### src/rtl/rr_request_arbiter.sv
// Round-robin request arbiter with hold limit, feeding an 8-to-3 encoder.
// Grants are registered one-hot, held until release, withdraw or timeout.
module rr_request_arbiter #(
  parameter int N        = 8,
  parameter int MAX_HOLD = 16,
  parameter int CNT_W    = 5
) (
  input  logic         clk,
  input  logic         rst_n,
  input  logic [N-1:0] req,
  input  logic         owner_release,  // "release" is a reserved word
  output logic [N-1:0] grant,
  output logic         busy,
  output logic         timeout
);

  localparam int PTR_W = (N > 1) ? $clog2(N) : 1;
  localparam logic [CNT_W-1:0] HOLD_LAST = CNT_W'((MAX_HOLD == 0) ? 0 : MAX_HOLD - 1);
  localparam logic [PTR_W-1:0] PTR_LAST  = PTR_W'(N - 1);
  localparam logic [N-1:0]     ONE_HOT0  = {{(N-1){1'b0}}, 1'b1};

  typedef enum logic [0:0] {IDLE = 1'b0, GRANT = 1'b1} state_t;

  state_t           state_r;
  logic [PTR_W-1:0] ptr_r;
  logic [PTR_W-1:0] owner_r;
  logic [CNT_W-1:0] cnt_r;
  logic [N-1:0]     grant_r;
  logic             busy_r;
  logic             timeout_r;

  logic [PTR_W-1:0] winner_s;
  logic             any_req_s;
  logic             withdraw_s;
  logic             hold_last_s;
  logic             revoke_s;
  logic [PTR_W-1:0] ptr_next_s;

  // First set request at or after p, wrapping modulo N.
  function automatic logic [PTR_W-1:0] pick_winner(input logic [N-1:0] r,
                                                   input logic [PTR_W-1:0] p);
    logic             found;
    logic [PTR_W-1:0] w;
    int               idx;
    found = 1'b0;
    w     = p;
    for (int i = 0; i < N; i++) begin
      idx = (int'(p) + i) % N;
      if (!found && r[idx]) begin
        found = 1'b1;
        w     = PTR_W'(idx);
      end else begin
        found = found;
      end
    end
    return w;
  endfunction

  // Winner selection and grant end conditions.
  always_comb begin
    winner_s    = pick_winner(req, ptr_r);
    any_req_s   = |req;
    withdraw_s  = ~req[owner_r];
    hold_last_s = (MAX_HOLD != 0) && (cnt_r == HOLD_LAST);
    revoke_s    = owner_release | withdraw_s | hold_last_s;
    if (owner_r == PTR_LAST) begin
      ptr_next_s = '0;
    end else begin
      ptr_next_s = owner_r + PTR_W'(1);
    end
  end

  // Arbitration FSM with registered grant/busy/timeout.
  always_ff @(posedge clk or negedge rst_n) begin
    if (!rst_n) begin
      state_r   <= IDLE;
      ptr_r     <= '0;
      owner_r   <= '0;
      cnt_r     <= '0;
      grant_r   <= '0;
      busy_r    <= 1'b0;
      timeout_r <= 1'b0;
    end else begin
      case (state_r)
        IDLE: begin
          timeout_r <= 1'b0;
          if (any_req_s) begin
            grant_r <= ONE_HOT0 << winner_s;
            busy_r  <= 1'b1;
            cnt_r   <= '0;
            owner_r <= winner_s;
            state_r <= GRANT;
          end
        end
        GRANT: begin
          if (revoke_s) begin
            grant_r   <= '0;
            busy_r    <= 1'b0;
            ptr_r     <= ptr_next_s;
            // Only a pure hold-limit revoke is reported as a timeout.
            timeout_r <= hold_last_s & ~owner_release & ~withdraw_s;
            state_r   <= IDLE;
          end else begin
            cnt_r     <= cnt_r + CNT_W'(1);
            timeout_r <= 1'b0;
          end
        end
        default: begin
          state_r   <= IDLE;
          grant_r   <= '0;
          busy_r    <= 1'b0;
          timeout_r <= 1'b0;
        end
      endcase
    end
  end

  assign grant   = grant_r;
  assign busy    = busy_r;
  assign timeout = timeout_r;

endmodule

### config.mk
export PLATFORM = ihp-sg13g2
export DESIGN_NAME = rr_request_arbiter
export DESIGN_NICKNAME = d
export VERILOG_FILES = /design/src/rtl/rr_request_arbiter.sv
export SDC_FILE = /design/constraint.sdc
export NUM_CORES = 1
export LEC_CHECK = 0
export BUFFER_PORTS_ARGS = -buffer_cell sg13g2_buf_2
export CAP_MARGIN = 20
export CORE_MARGIN = 20
export CORE_UTILIZATION = 40
export CTS_BUF_LIST = sg13g2_buf_8
export DETAILED_ROUTE_END_ITERATION = 8
export SYNTH_ARGS = -nofsm -noshare
export SYNTH_HDL_FRONTEND = slang
export SYNTH_SLANG_ARGS = --single-unit
### constraint.sdc
create_clock -name clk -period 1.75 [get_ports clk]
set_input_delay 0.35 -clock clk [delete_from_list [all_inputs] [get_ports clk]]
set_output_delay 0.35 -clock clk [all_outputs]
set_load 0.03 [all_outputs]
==> results_dict.tcl <==
set metrics [dict create \
    finalClockSkew_ns 0.00203 \
    insertion_delay_ns 0.14 \
    worst_pin_slew_ns 0.218 \
    dr.pass1.iters 4 \
    antenna_found_initial 0 \
    ant_nets 0 \
    setup_ws_ns 0.0971 \
    wl_metal4_um 184 \
    final_util_pct 50.0 \
    worstHoldPathCells 1 \
    fin_nets 323 \
    pre_cts_ws_ns -0.0177 \
    drt-metal2-wl_mm 3.87 \
    grt_max_degree 9 \
    ios 21 \
    final.setup.tns_ns 0 \
    drv_cap 0 \
    status "finished, final reports clean" \
    grt.total_usage_pct 5.56 \
    setup_viol 0 \
    die_area_sq_um 17800 \
    root_buffer "buf_8" \
    grt_pass1_vias 1972 \
    finalNonFillerCells 312 \
    yosysUniqueCellTypes 35 \
    crit_type "register to register" \
    start_util_pct 41.5 \
    wire_per_inst_um 23.0 \
    grt_pass1_wl_mm 11.6 \
    mappedNetlistNets 248 \
    route.detailed.drc 0 \
    clock_sinks 22 \
    arrival_ns 1.66 \
    path_clk_slew_ns 0.03 \
    p_leak_uw 0.282 \
    power_density_nw_per_um2 873 \
    core-area_sq_um 8450 \
    drive_gt1_share_pct 17.0 \
    synthFlopType "dfrbpq_1" \
    r2r_cells 10 \
    drv_fanout 0 \
    htree_levels 2 \
    die_h_um 134 \
    fmax_mhz 605 \
    yosysWarnings 1 \
    overflow 0 \
    hold_violations 0 \
    totalPowerFinal_uw 3690 \
    die_w_um 134 \
    place_inst 293 \
    final_common_cell "buf_1" \
    vias_per_cell 6.32 \
    std_cell_rows 24 \
    cts_inserted_buffers 5 \
    ys_seq_area_share_pct 30.8 \
    hold_path_class "register to register" \
    routed_wirelength_mm 7.19 \
    vias 1972 \
    netlist_instances 237 \
    fin_crit_sh_pct 94.5 \
    required_ns 1.76 \
    layout_common_cells "buf_1, nand2_1, o21ai_1" \
    place_hpwl_mm 5.64 \
    drtIter0Drc 120 \
    syn_to_final_growth_pct 20.6 \
    routabilityCongestion 0.464 \
    relSlewSlack_pct 91.3 \
    cp_max_fo 8 \
    clockBufferDepth 2 \
    synth-seq-cells 22 \
    n_antenna_cell 0 \
    tritoncts "done" \
    portBuffers 20 \
    syn_area_sq_um 3500 \
    taps 0 \
    finalCriticalPeriod_ns 1.65 \
    irDropWorstVdd_mv 6.44 \
    synth.avg_cell_area_sq_um 14.8 \
    wl_metal3_mm 3.14 \
    endpoint_kind "register" \
    startpoint_type "register" \
    cts_hold_repair.buffers 0 \
    slew_viol_final 0 \
]
-- metal layers --
metal / GRT usage [%] / part of all wire (%)
Metal2: 14.4 / 54
Metal3: 8.58 / 44
Metal4: 0 / 2.6
Metal5: 0 / 0
-- synthesized netlist by cell type (3+ instances only) --
cell | instances | area [sq um]
nand2_1 | 32 | 232
mux2_1 | 9 | 163
nor2b_1 | 7 | 63.5
nor2_1 | 14 | 102
mux4_1 | 10 | 381
a21oi_1 | 20 | 181
a21o_1 | 7 | 88.9
and3_1 | 4 | 50.8
buf_1 | 3 | 21.8
o21ai_1 | 30 | 272
nand2b_1 | 7 | 63.5
or2_1 | 5 | 45.4
nor4_1 | 6 | 65.3
buf_4 | 3 | 43.5
nor3_1 | 7 | 63.5
dfrbpq_1 | 22 | 1080
inv_1 | 12 | 65.3
mux2_2 | 3 | 59.9
a22oi_1 | 6 | 65.1
buf_2 | 6 | 54.4
nand3_1 | 4 | 36.3
-- critical path, cell delays in order (launching register included) --
cell and delay (ns):
dfrbpq_2 0.21, buf_8 0.10, mux2_1 0.21, mux4_1 0.23
o21ai_1 0.09, or2_1 0.11, a221oi_1 0.13, a22oi_1 0.14
buf_8 0.11, nand2b_1 0.10, o21ai_1 0.09
-- worst paths after layout --
path	startpoint	to	slack [ns]
worst max-delay path	ptr_r[0]	grant[6]	0.1
worst min-delay path	cnt_r[4]	timeout	0.27
worst max register to register	ptr_r[0]	grant[6]	0.1
worst min register to register	cnt_r[4]	timeout	0.27
max in group asynchronous	rst_n	cnt_r[2]	0.89
min in group asynchronous	rst_n	grant[4]	0.40
-- state kept, by name, summed over array words and instances, names as in the netlist --
| signal | cells |
|---|---|
| busy | 1 |
| timeout | 1 |
| owner_r | 3 |
| grant | 8 |
| state_r | 1 |
| cnt_r | 5 |
| ptr_r | 3 |
-- kinds of logic (layout without fill, tap and decap cells) --
| group | Yosys count | count (layout) | share of synthesized area (%) |
|---|---|---|---|
| AOI/OAI and AO/OA | 65 | 65 | 18.2 |
| xor gates and xnor gates | 3 | 3 | 1.24 |
| buffers and inverters | 28 | 103 | 8.13 |
| DFF | 22 | 22 | 30.8 |
| muxes | 22 | 22 | 17.2 |
| and+or+nand+nor | 97 | 97 | 24.4 |
-- metrics by stage --
stage / hold WS [ns] / instance area, sq um
6_report: 0.275 / 4220
5_1_grt: 0.284 / 4220
4_1_cts: 0.272 / 4010
3_5_place_dp: 0.264 / 3880
3_3_place_gp: 0.262 / 3880
2_1_floorplan: 0.240 / 3500
-- power by group --
part           internal, uW  switching [uW]  total (uW)
registers               927             122        1050
clock network           214             126         341
logic                  1140            1160        2300
total                  2280            1400        3690
-- final cells by class --
type / instances / area, sq um
Sequential cell: 22 / 1080
Inverter: 13 / 72.6
Clock inverter: 2 / 10.9
Timing Repair Buffer: 83 / 742
Clock buffer: 5 / 118
Fill cell: 525 / 4220
Multi-Input combinational cell: 187 / 2200
-- what timing repair did --
action,4_1_cts,5_1_grt
gates resized for setup,0,19
endpoints found under the setup margin,0,10
setup buffers,0,12
(Power assumes the default switching activity.)
